$ cat src/rtl/fetch_ctrl_pkg.sv
// Shared definitions for the instruction-fetch controller: FSM states and
// fetch granularity.
package fetch_ctrl_pkg;

    typedef enum logic {
        FETCH = 1'b0,
        MISS  = 1'b1
    } fetch_state_e;

    localparam int INSTR_BYTES = 4;

endpackage

$ cat src/rtl/fetch_ctrl_if.sv
// Signal bundle between the fetch controller and its neighbours: the i-cache,
// the IF_ID register, and the hazard/branch logic.
interface fetch_ctrl_if #(
    parameter int ADDR_W     = 32,
    parameter int MISS_CNT_W = 16
);
    logic                  icache_hit;
    logic                  icache_req;
    logic [ADDR_W-1:0]     icache_addr;
    logic                  icache_ready;
    logic                  id_stall;
    logic                  br_taken;
    logic [ADDR_W-1:0]     br_target;
    logic [ADDR_W-1:0]     pc;
    logic [ADDR_W-1:0]     next_pc;
    logic                  ifid_we;
    logic                  ifid_flush;
    logic                  ifid_hit;
    logic [MISS_CNT_W-1:0] miss_count;

    modport master (
        input  icache_hit, icache_ready, id_stall, br_taken, br_target,
        output icache_req, icache_addr, pc, next_pc, ifid_we, ifid_flush,
               ifid_hit, miss_count
    );

    modport slave (
        output icache_hit, icache_ready, id_stall, br_taken, br_target,
        input  icache_req, icache_addr, pc, next_pc, ifid_we, ifid_flush,
               ifid_hit, miss_count
    );
endinterface

$ cat src/rtl/fetch_ctrl_sat_counter.sv
// Up-counter that sticks at all-ones instead of wrapping.
module sat_counter #(
    parameter int W = 16
) (
    input  logic         clk,
    input  logic         clr,
    input  logic         inc,
    output logic [W-1:0] q
);

    always_ff @(posedge clk) begin
        if (clr) begin
            q <= '0;
        end else if (inc && (q != '1)) begin
            q <= q + 1'b1;
        end
    end

endmodule

$ cat src/rtl/fetch_ctrl.sv
// IF-stage sequencer: owns the PC, turns i-cache hit/miss into IF_ID load or
// bubble control, runs the refill handshake and applies redirects and stalls.
module fetch_ctrl
    import fetch_ctrl_pkg::*;
#(
    parameter int                ADDR_W     = 32,
    parameter logic [ADDR_W-1:0] RESET_PC   = '0,
    parameter int                MISS_CNT_W = 16
) (
    input  logic         clk,
    input  logic         rst,
    fetch_ctrl_if.master bus
);

    fetch_state_e      state, state_nxt;
    logic [ADDR_W-1:0] pc_r, pc_nxt;
    logic [ADDR_W-1:0] miss_addr, miss_addr_nxt;
    logic              req_r, req_nxt;
    logic              miss_inc;
    logic              we, flush;

    always_ff @(posedge clk) begin
        if (rst) begin
            state     <= FETCH;
            pc_r      <= RESET_PC;
            req_r     <= 1'b0;
            miss_addr <= '0;
        end else begin
            state     <= state_nxt;
            pc_r      <= pc_nxt;
            req_r     <= req_nxt;
            miss_addr <= miss_addr_nxt;
        end
    end

    always_comb begin
        state_nxt     = state;
        pc_nxt        = pc_r;
        miss_addr_nxt = miss_addr;
        req_nxt       = req_r;
        we            = 1'b0;
        flush         = 1'b0;
        miss_inc      = 1'b0;
        case (state)
            FETCH: begin
                if (bus.br_taken) begin
                    pc_nxt = bus.br_target;
                    flush  = 1'b1;
                end else if (bus.id_stall) begin
                    // IF_ID holds; nothing advances
                end else if (bus.icache_hit) begin
                    pc_nxt = pc_r + ADDR_W'(INSTR_BYTES);
                    we     = 1'b1;
                end else begin
                    flush         = 1'b1;
                    miss_addr_nxt = pc_r;
                    req_nxt       = 1'b1;
                    miss_inc      = 1'b1;
                    state_nxt     = MISS;
                end
            end
            MISS: begin
                // A redirect lands in pc but the refill of miss_addr still completes.
                flush = bus.br_taken | ~bus.id_stall;
                if (bus.br_taken) begin
                    pc_nxt = bus.br_target;
                end
                if (bus.icache_ready) begin
                    req_nxt   = 1'b0;
                    state_nxt = FETCH;
                end
            end
            default: state_nxt = FETCH;
        endcase
    end

    sat_counter #(
        .W(MISS_CNT_W)
    ) u_miss_cnt (
        .clk(clk),
        .clr(rst),
        .inc(miss_inc),
        .q  (bus.miss_count)
    );

    assign bus.pc          = pc_r;
    assign bus.next_pc     = pc_r + ADDR_W'(INSTR_BYTES);
    assign bus.icache_req  = req_r;
    assign bus.icache_addr = miss_addr;
    assign bus.ifid_we     = we;
    assign bus.ifid_flush  = flush;
    assign bus.ifid_hit    = bus.icache_hit & we;

endmodule

$ cat src/flat_wrapper.sv
// flat-port wrapper written by rule: the top's interface ports become plain ports
module fetch_ctrl_flat import fetch_ctrl_pkg::*;
#(
    parameter int                ADDR_W     = 32,
    parameter logic [ADDR_W-1:0] RESET_PC   = '0,
    parameter int                MISS_CNT_W = 16
)
  (clk, rst, bus_icache_hit, bus_icache_ready, bus_id_stall, bus_br_taken, bus_br_target, bus_icache_req, bus_icache_addr, bus_pc, bus_next_pc, bus_ifid_we, bus_ifid_flush, bus_ifid_hit, bus_miss_count);
  fetch_ctrl_if #(.ADDR_W(ADDR_W), .MISS_CNT_W(MISS_CNT_W)) bus_i ();
  input  logic clk;
  input  logic rst;
  input wire logic [$bits(bus_i.icache_hit)-1:0] bus_icache_hit;
  input wire logic [$bits(bus_i.icache_ready)-1:0] bus_icache_ready;
  input wire logic [$bits(bus_i.id_stall)-1:0] bus_id_stall;
  input wire logic [$bits(bus_i.br_taken)-1:0] bus_br_taken;
  input wire logic [$bits(bus_i.br_target)-1:0] bus_br_target;
  output wire logic [$bits(bus_i.icache_req)-1:0] bus_icache_req;
  output wire logic [$bits(bus_i.icache_addr)-1:0] bus_icache_addr;
  output wire logic [$bits(bus_i.pc)-1:0] bus_pc;
  output wire logic [$bits(bus_i.next_pc)-1:0] bus_next_pc;
  output wire logic [$bits(bus_i.ifid_we)-1:0] bus_ifid_we;
  output wire logic [$bits(bus_i.ifid_flush)-1:0] bus_ifid_flush;
  output wire logic [$bits(bus_i.ifid_hit)-1:0] bus_ifid_hit;
  output wire logic [$bits(bus_i.miss_count)-1:0] bus_miss_count;
  assign bus_i.icache_hit = bus_icache_hit;
  assign bus_i.icache_ready = bus_icache_ready;
  assign bus_i.id_stall = bus_id_stall;
  assign bus_i.br_taken = bus_br_taken;
  assign bus_i.br_target = bus_br_target;
  assign bus_icache_req = bus_i.icache_req;
  assign bus_icache_addr = bus_i.icache_addr;
  assign bus_pc = bus_i.pc;
  assign bus_next_pc = bus_i.next_pc;
  assign bus_ifid_we = bus_i.ifid_we;
  assign bus_ifid_flush = bus_i.ifid_flush;
  assign bus_ifid_hit = bus_i.ifid_hit;
  assign bus_miss_count = bus_i.miss_count;
  fetch_ctrl #(.ADDR_W(ADDR_W), .RESET_PC(RESET_PC), .MISS_CNT_W(MISS_CNT_W)) u_core (.clk(clk), .rst(rst), .bus(bus_i));
endmodule
$ cat config.mk
export PLATFORM = ihp-sg13g2
export DESIGN_NAME = fetch_ctrl_flat
export DESIGN_NICKNAME = d
export VERILOG_FILES = /design/src/rtl/fetch_ctrl_pkg.sv /design/src/rtl/fetch_ctrl_if.sv /design/src/rtl/fetch_ctrl_sat_counter.sv /design/src/rtl/fetch_ctrl.sv /design/src/flat_wrapper.sv
export SDC_FILE = /design/constraint.sdc
export NUM_CORES = 1
export LEC_CHECK = 0
export ABC_AREA = 1
export BUFFER_PORTS_ARGS = -buffer_cell sg13g2_buf_2
export CORE_MARGIN = 24
export CORE_UTILIZATION = 39
export CTS_CLUSTER_DIAMETER = 200
export DETAILED_ROUTE_END_ITERATION = 7
export GPL_TIMING_DRIVEN = 0
export PLACE_DENSITY = 0.73
export SYNTH_ARGS = -nofsm -noshare
export SYNTH_HDL_FRONTEND = slang
export SYNTH_HIERARCHICAL = 1
export SYNTH_SLANG_ARGS = --single-unit
$ cat constraint.sdc
create_clock -name clk -period 3.17 [get_ports clk]
set_input_delay 0.634 -clock clk [delete_from_list [all_inputs] [get_ports clk]]
set_output_delay 0.634 -clock clk [all_outputs]
set_load 0.01 [all_outputs]
==> impl_metrics.json, run 1 <==
{
  "slew_violations": 0,
  "drive_gt1_share_pct": 24.1,
  "internal-power_mw": 2.34,
  "cts_tree": "built",
  "period_share_pct": 99.3,
  "synth_comb_area_leader": "compound AO/OA/AOI/OAI gates",
  "setup_viol": 0,
  "clkLatencyLatePin_ps": 290,
  "r2r_cells": 20,
  "numCtsBuffers": 17,
  "fanout_violations": 1,
  "multi_input_area_um2": 3180,
  "hold_end": "u_core/bus.icache_req",
  "nWellTaps": 0,
  "ys_types": 25,
  "first_iter_violations": 230,
  "dr.pass1.iters": 4,
  "path_clk_slew_ps": 30,
  "cp-end-kind": "output port",
  "r2r_slack_ps": 730,
  "critPathMaxFanout": 8,
  "dp_cells": 802,
  "grt_overflow": 0,
  "grt_pass1_vias": 4610,
  "synthXorXnorAreaFrac_pct": 3.65,
  "crit_buf_inv": 8,
  "worst-path-stages": 20,
  "via_per_inst": 5.23,
  "synth-seq-cells": 82,
  "vdd_drop_max_mv": 8.91,
  "antenna_cells": 0,
  "die_width_um": 191,
  "hold_viol_final": 0,
  "power_leakage_nw": 600,
  "post-route-drc-count": 0,
  "crit_path_cell_trace": "inv_4 -> nor3_2 -> nand4_1 -> nor3_2 -> nand4_1 -> buf_2 -> nor3_2 -> buf_2 -> nand4_1 -> buf_2 -> nor3_2 -> nand4_1 -> buf_2 -> nor3_2 -> buf_8 -> nand3_1 -> nand2_1 -> nand2_1 -> inv_1 -> buf_2",
  "worstMarginPinSlew_ps": 231,
  "hold_path_startpoint": "u_core/bus.icache_req",
  "syn_inst": 537,
  "cts_htree_levels": 4,
  "root_buffer": "buf_8",
  "placement.io_buffers": 153,
  "maxCapViolCount": 0,
  "rows": 37,
  "slew-limit-headroom_pct": 90.8,
  "critPathArrivalTime_ps": 2510,
  "ant_nets": 0,
  "r2r_end": "u_core/bus.pc[28]",
  "combinationalPowerShare_pct": 9.6,
  "critPathKind": "reg -> out",
  "clkSinkCount": 82,
  "dp_hpwl_um": 18000,
  "clockBufferDepth": 2,
  "critPathLaunchType": "flip-flop",
  "die_area_um2": 36400,
  "nets": 895,
  "path_delay_family": "simple AND/OR/NAND/NOR gates",
  "grt_max_degree": 17,
  "synthMuxAreaShare_pct": 0,
  "failed_checks": "fanout limit",
  "critPathRequiredTime_ps": 2540,
  "die_h_um": 191,
  "yosys_warnings": 5,
  "via_count": 4547,
  "clkPwrFrac_pct": 39.0,
  "hold_buffers": 0,
  "synth-compound-area-share_pct": 20.7,
  "rsz0062_at_grt": "true",
  "slowest_delay_ps": 200,
  "power.density_nw_per_um2": 258,
  "run_status": "complete, but fails checks",
  "seqCellArea_um2": 4020,
  "pin_count": 154,
  "grt_antenna_before_repair": 0,
  "area_delta_synth_final_pct": 41.9,
  "grt_pass1_wl_um": 33600,
  "wl_per_cell_um": 26.0,
  "final_area_um2": 11300,
  "synth-simple-area-share_pct": 15.6,
  "fmax_mhz": 318,
  "p_sw_share_pct": 19.4,
  "stdcell_count": 869,
  "p_sw_uw": 566,
  "core_area_um2": 19900,
  "r2r_start": "u_core/bus.pc[4]",
  "mappedNetlistArea_um2": 7950,
  "min_path_type": "reg -> reg",
  "start_util_pct": 39.9,
  "seq_power_share_pct": 51.4,
  "placed_cell_area_um2": 10200,
  "finClkSkew_ps": 7.79,
  "avgSynthCellArea_um2": 14.8,
  "gp_congestion": 0.572,
  "num-fill-cells": 1157,
  "cpMaxStageDelayCell": "dfrbpq_2",
  "whs_path_depth": 2,
  "drt-total-wl_um": 22600,
  "yosysSeqAreaShare_pct": 50.5,
  "period_needed_ps": 3150,
  "track_usage_pct": 8.27
}
## per-layer routing
metal,vias to the layer above,GRT usage (%),share of wire (%),wire (µm)
Metal5,-,0,0,0
Metal4,0,0.0982,2.1,480
Metal3,95,13.9,48,10800
Metal2,2041,19.7,50,11400
Metal1,2411,-,-,-
## flip-flops by register name, indices dropped and copies added (netlist names)
signal / cells
u_core/bus.icache_addr: 32
u_core/bus.pc: 32
u_core/u_miss_cnt/q: 16
u_core/bus.icache_req: 1
u_core/state: 1
## power groups by stage
stage	Combinational [mW]	Clock [mW]	Sequential (mW)
CTS	0.277	1.15	1.50
floorplan	0.125	0	1.51
global route	0.311	1.20	1.50
detailed placement	0.272	0	1.51
finish	0.278	1.14	1.50
global placement	0.258	0	1.51
## worst reg2reg max path: stages, from the launching register on
cell      delay, ps
dfrbpq_2        200
inv_4            40
nor3_2          120
nand4_1         190
nor3_2          150
nand4_1         130
buf_2           120
nor3_2           80
buf_2           100
nand4_1         110
buf_2           110
nor3_2          110
nand4_1         110
buf_2           120
nor3_2          100
buf_8           110
nand2_2          40
xnor2_1         110
buf_1            90
o21ai_1          80
a21oi_1          70
## synth_stat cells
library cell | number | share of area (%)
a21oi_1 | 107 | 12
dfrbpq_1 | 82 | 51
inv_1 | 79 | 5.4
nand2_1 | 66 | 6.0
o21ai_1 | 60 | 6.8
buf_1 | 23 | 2.1
nand3_1 | 19 | 2.2
xnor2_1 | 19 | 3.5
nor2_1 | 16 | 1.5
nor2b_1 | 12 | 1.4
nor3_2 | 8 | 1.6
a221oi_1 | 7 | 1.3
nand4_1 | 7 | 0.96
nand2_2 | 5 | 0.68
buf_4 | 4 | 0.73
nor3_1 | 4 | 0.46
and2_1 | 3 | 0.34
buf_2 | 3 | 0.34
nand2b_1 | 3 | 0.34
a21oi_2 | 2 | 0.37
buf_8 | 2 | 0.59
inv_2 | 2 | 0.18
tiehi | 2 | 0.18
nor4_1 | 1 | 0.14
xor2_1 | 1 | 0.18
## cell usage in the layout (no fill, tap or decap), types with 2 or more instances in the layout
cell / instances
inv_1: 92
nor2_1: 16
xnor2_1: 19
o21ai_1: 60
nor2b_1: 12
buf_16: 16
nand2b_1: 3
buf_1: 85
and2_1: 2
dfrbpq_1: 78
nor3_2: 8
nand3_1: 19
a21oi_1: 106
dfrbpq_2: 4
a21oi_2: 3
buf_2: 161
inv_2: 2
nand4_1: 7
buf_4: 4
buf_8: 4
nor3_1: 4
tiehi: 82
a221oi_1: 7
nand2_1: 66
nand2_2: 5
## timing repair
item                       in CTS  in global routing
setup endpoints to repair      17                 13
pin swaps                      10                 11
cloned                          0                  0
setup buffers                  28                 12
gates resized for setup         4                  6
## cell type report
cell class	instances	share of cell area (%)
clock inverters	14	0.675
plain buffers	32	2.65
flip-flops and latches	82	35.7
inverters	81	3.99
clock buffers	17	6.64
tie cells	82	5.27
multi-input cells	340	28.2
repair buffers	221	16.9
## worst max-delay path by stage
stage	start	endpoint	slack [ps]
2_1_floorplan	u_core/bus.pc[2]	bus_next_pc[30]	260
3_3_place_gp	u_core/bus.pc[2]	bus_next_pc[29]	-450
3_5_place_dp	u_core/bus.pc[2]	bus_next_pc[29]	-530
4_1_cts	u_core/bus.pc[2]	bus_next_pc[29]	20
5_1_grt	u_core/bus.pc[4]	bus_next_pc[30]	-100
6_report	u_core/bus.pc[4]	bus_next_pc[29]	20
## kinds of logic (layout without fill, tap and decap cells)
family	after synthesis	in the layout
other	2	82
AOI/OAI and AO/OA	176	176
buffers and inverters	113	365
and+or+nand+nor	144	144
DFF	82	82
xor gates and xnor gates	20	20
## per-stage QoR
stage	setup TNS, ps	power (mW)	hold slack (ps)	util, %	setup WS, ps
finish	0	2.91	309	56.6	22.0
global route	-343	3.01	336	56.6	-97.0
CTS	0	2.92	311	56.2	18.1
detailed placement	-3310	1.78	303	50.9	-528
global placement	-2500	1.77	303	49.7	-450
floorplan	0	1.64	301	-	258
(Power assumes the default switching activity.)
==> run 2, diff against run 1 <==
clock period = 3 ns   (was 3.17 ns; I/O delays follow)
==> run 2 against run 1 <==
The run ends with fanout limit, setup timing unresolved. Global-route usage about the same. Final cell count stayed put. Non-clock buffer count unchanged. Critical path depth stayed put. Clock-buffer cell count unchanged. Worst hold slack is essentially flat. Die area unchanged. Wire length shrank 0.30%. Total power increased by 5.7%.
==> impl_metrics.json, run 2 (synthesized netlist as in run 1, its figures left out) <==
{
  "die_width_um": 191,
  "r2r_start": "u_core/bus.pc[4]",
  "slowest_delay_ps": 200,
  "via_count": 4512,
  "dp_hpwl_um": 18000,
  "place_ws_ps": -664,
  "finalSetupTns_ps": -407,
  "drt-total-wl_um": 22500,
  "final_cell_mix": "buf_2, a21oi_1, inv_1, buf_1, tiehi",
  "grt_pass1_vias": 4618,
  "start_util_pct": 39.9,
  "core_area_um2": 19900,
  "via_per_inst": 5.19,
  "die_area_um2": 36400,
  "min_path_type": "reg -> reg",
  "critPathArrivalTime_ps": 2510,
  "maxCapViolCount": 0,
  "dr.pass1.iters": 6,
  "run_status": "complete, but fails checks",
  "r2r_slack_ps": 480,
  "clkLatencyLatePin_ps": 290,
  "grt_antenna_before_repair": 0,
  "slew-limit-headroom_pct": 90.9,
  "worstMarginPinSlew_ps": 229,
  "fmax_mhz": 321,
  "rows": 37,
  "failed_checks": "fanout limit, setup timing",
  "dp_cells": 802,
  "hold_buffers": 0,
  "hold_path_startpoint": "u_core/bus.icache_req",
  "clkSinkCount": 82,
  "r2r_end": "u_core/bus.pc[30]",
  "hold_end": "u_core/bus.icache_req",
  "grt_max_degree": 17,
  "critPathRequiredTime_ps": 2400,
  "power.density_nw_per_um2": 272,
  "slew_violations": 0,
  "cp-end-kind": "output port",
  "post-route-drc-count": 0,
  "cts_tree": "built",
  "cpMaxStageDelayCell": "dfrbpq_2",
  "root_buffer": "buf_8",
  "period_needed_ps": 3110,
  "path_clk_slew_ps": 30,
  "critPathLaunchType": "flip-flop",
  "numCtsBuffers": 17,
  "gp_congestion": 0.572,
  "stdcell_count": 869,
  "wl_per_cell_um": 25.9,
  "num-fill-cells": 1151,
  "power_leakage_nw": 600,
  "drive_gt1_share_pct": 24.3,
  "placement.io_buffers": 153,
  "layout_setup_ws_ps": -111,
  "grt_pass1_wl_um": 33700,
  "hold_viol_final": 0,
  "pin_count": 154,
  "nWellTaps": 0,
  "ant_nets": 0,
  "r2r_cells": 22,
  "finClkSkew_ps": 7.88,
  "critPathMaxFanout": 8,
  "rsz0062_at_grt": "true",
  "whs_path_depth": 2,
  "setup_viol": 6,
  "area_delta_synth_final_pct": 42.2,
  "vdd_drop_max_mv": 9.44,
  "crit_path_cell_trace": "inv_4 -> nor3_2 -> nand4_1 -> nor3_2 -> nand4_1 -> buf_2 -> nor3_2 -> buf_2 -> nand4_1 -> buf_2 -> nor3_2 -> nand4_1 -> buf_2 -> nor3_2 -> buf_8 -> nand3_1 -> nand2_1 -> nand2_1 -> inv_1 -> buf_2",
  "first_iter_violations": 231,
  "utilization_pct": 56.7,
  "antenna_cells": 0,
  "clockBufferDepth": 2,
  "period_share_pct": 104,
  "fanout_violations": 1,
  "die_h_um": 191,
  "cts_htree_levels": 4,
  "track_usage_pct": 8.29,
  "critPathKind": "reg -> out",
  "grt_overflow": 0,
  "final_common_cell": "buf_2",
  "nets": 895
}
-- run 2: changes by cell type in the layout (fill, tap and decap cells not counted) --
| cell | before | now |
|---|---|---|
| nor2_1 | 16 | 15 |
| buf_8 | 4 | 5 |
| buf_1 | 85 | 84 |
| nor2_2 | 0 | 1 |
-- run 2: area by class of cell --
class | count | area [µm²] | share of cell area [%]
sequential | 82 | 4020 | 35.6
multi-input combinational | 340 | 3190 | 28.2
timing repair buffer | 221 | 1920 | 17.0
clock buffer | 17 | 749 | 6.63
tie | 82 | 595 | 5.26
inverter | 81 | 450 | 3.98
buffer | 32 | 299 | 2.65
clock inverter | 14 | 76.2 | 0.674
-- run 2: what timing repair did --
item	CTS	global route
setup buffers	29	13
resized for setup	7	6
setup endpoints to repair	19	15
cloned	0	0
pin swaps	10	11
-- run 2: worst max-delay path: cells and delay by family, from the launching register on --
family / cells / cell delay, ps
AND/OR/NAND/NOR: 12 / 1280
buffers and inverters: 8 / 720
flip-flops: 1 / 200
-- run 2: layer usage --
| layer | routed length (µm) | vias to the layer above | GRT usage, % |
|---|---|---|---|
| Metal4 | 403 | 0 | 0.0982 |
| Metal3 | 10800 | 78 | 14.0 |
| Metal1 | - | 2406 | - |
| Metal5 | 0 | - | 0 |
| Metal2 | 11400 | 2028 | 19.7 |
-- run 2: per-stage QoR --
| stage | area (µm²) | hold WS [ps] | total power [mW] |
|---|---|---|---|
| floorplan | 8530 | 301 | 1.73 |
| global placement | 9920 | 303 | 1.87 |
| detailed placement | 10200 | 303 | 1.88 |
| CTS | 11200 | 311 | 3.09 |
| global route | 11300 | 336 | 3.18 |
| finish | 11300 | 309 | 3.07 |
-- run 2: worst max path at each step --
stage	start	end
after floorplan	u_core/bus.pc[2]	bus_next_pc[30]
after global placement	u_core/bus.pc[2]	bus_next_pc[29]
after detailed placement	u_core/bus.pc[2]	bus_next_pc[29]
after CTS	u_core/bus.pc[2]	bus_next_pc[29]
after global routing	u_core/bus.pc[4]	bus_next_pc[30]
final	u_core/bus.pc[4]	bus_next_pc[29]
-- run 2: report_power, final --
part	internal (mW)	total (mW)	switching, mW
combinational	0.115	0.295	0.179
sequential	1.55	1.58	0.0303
clock	0.811	1.20	0.388
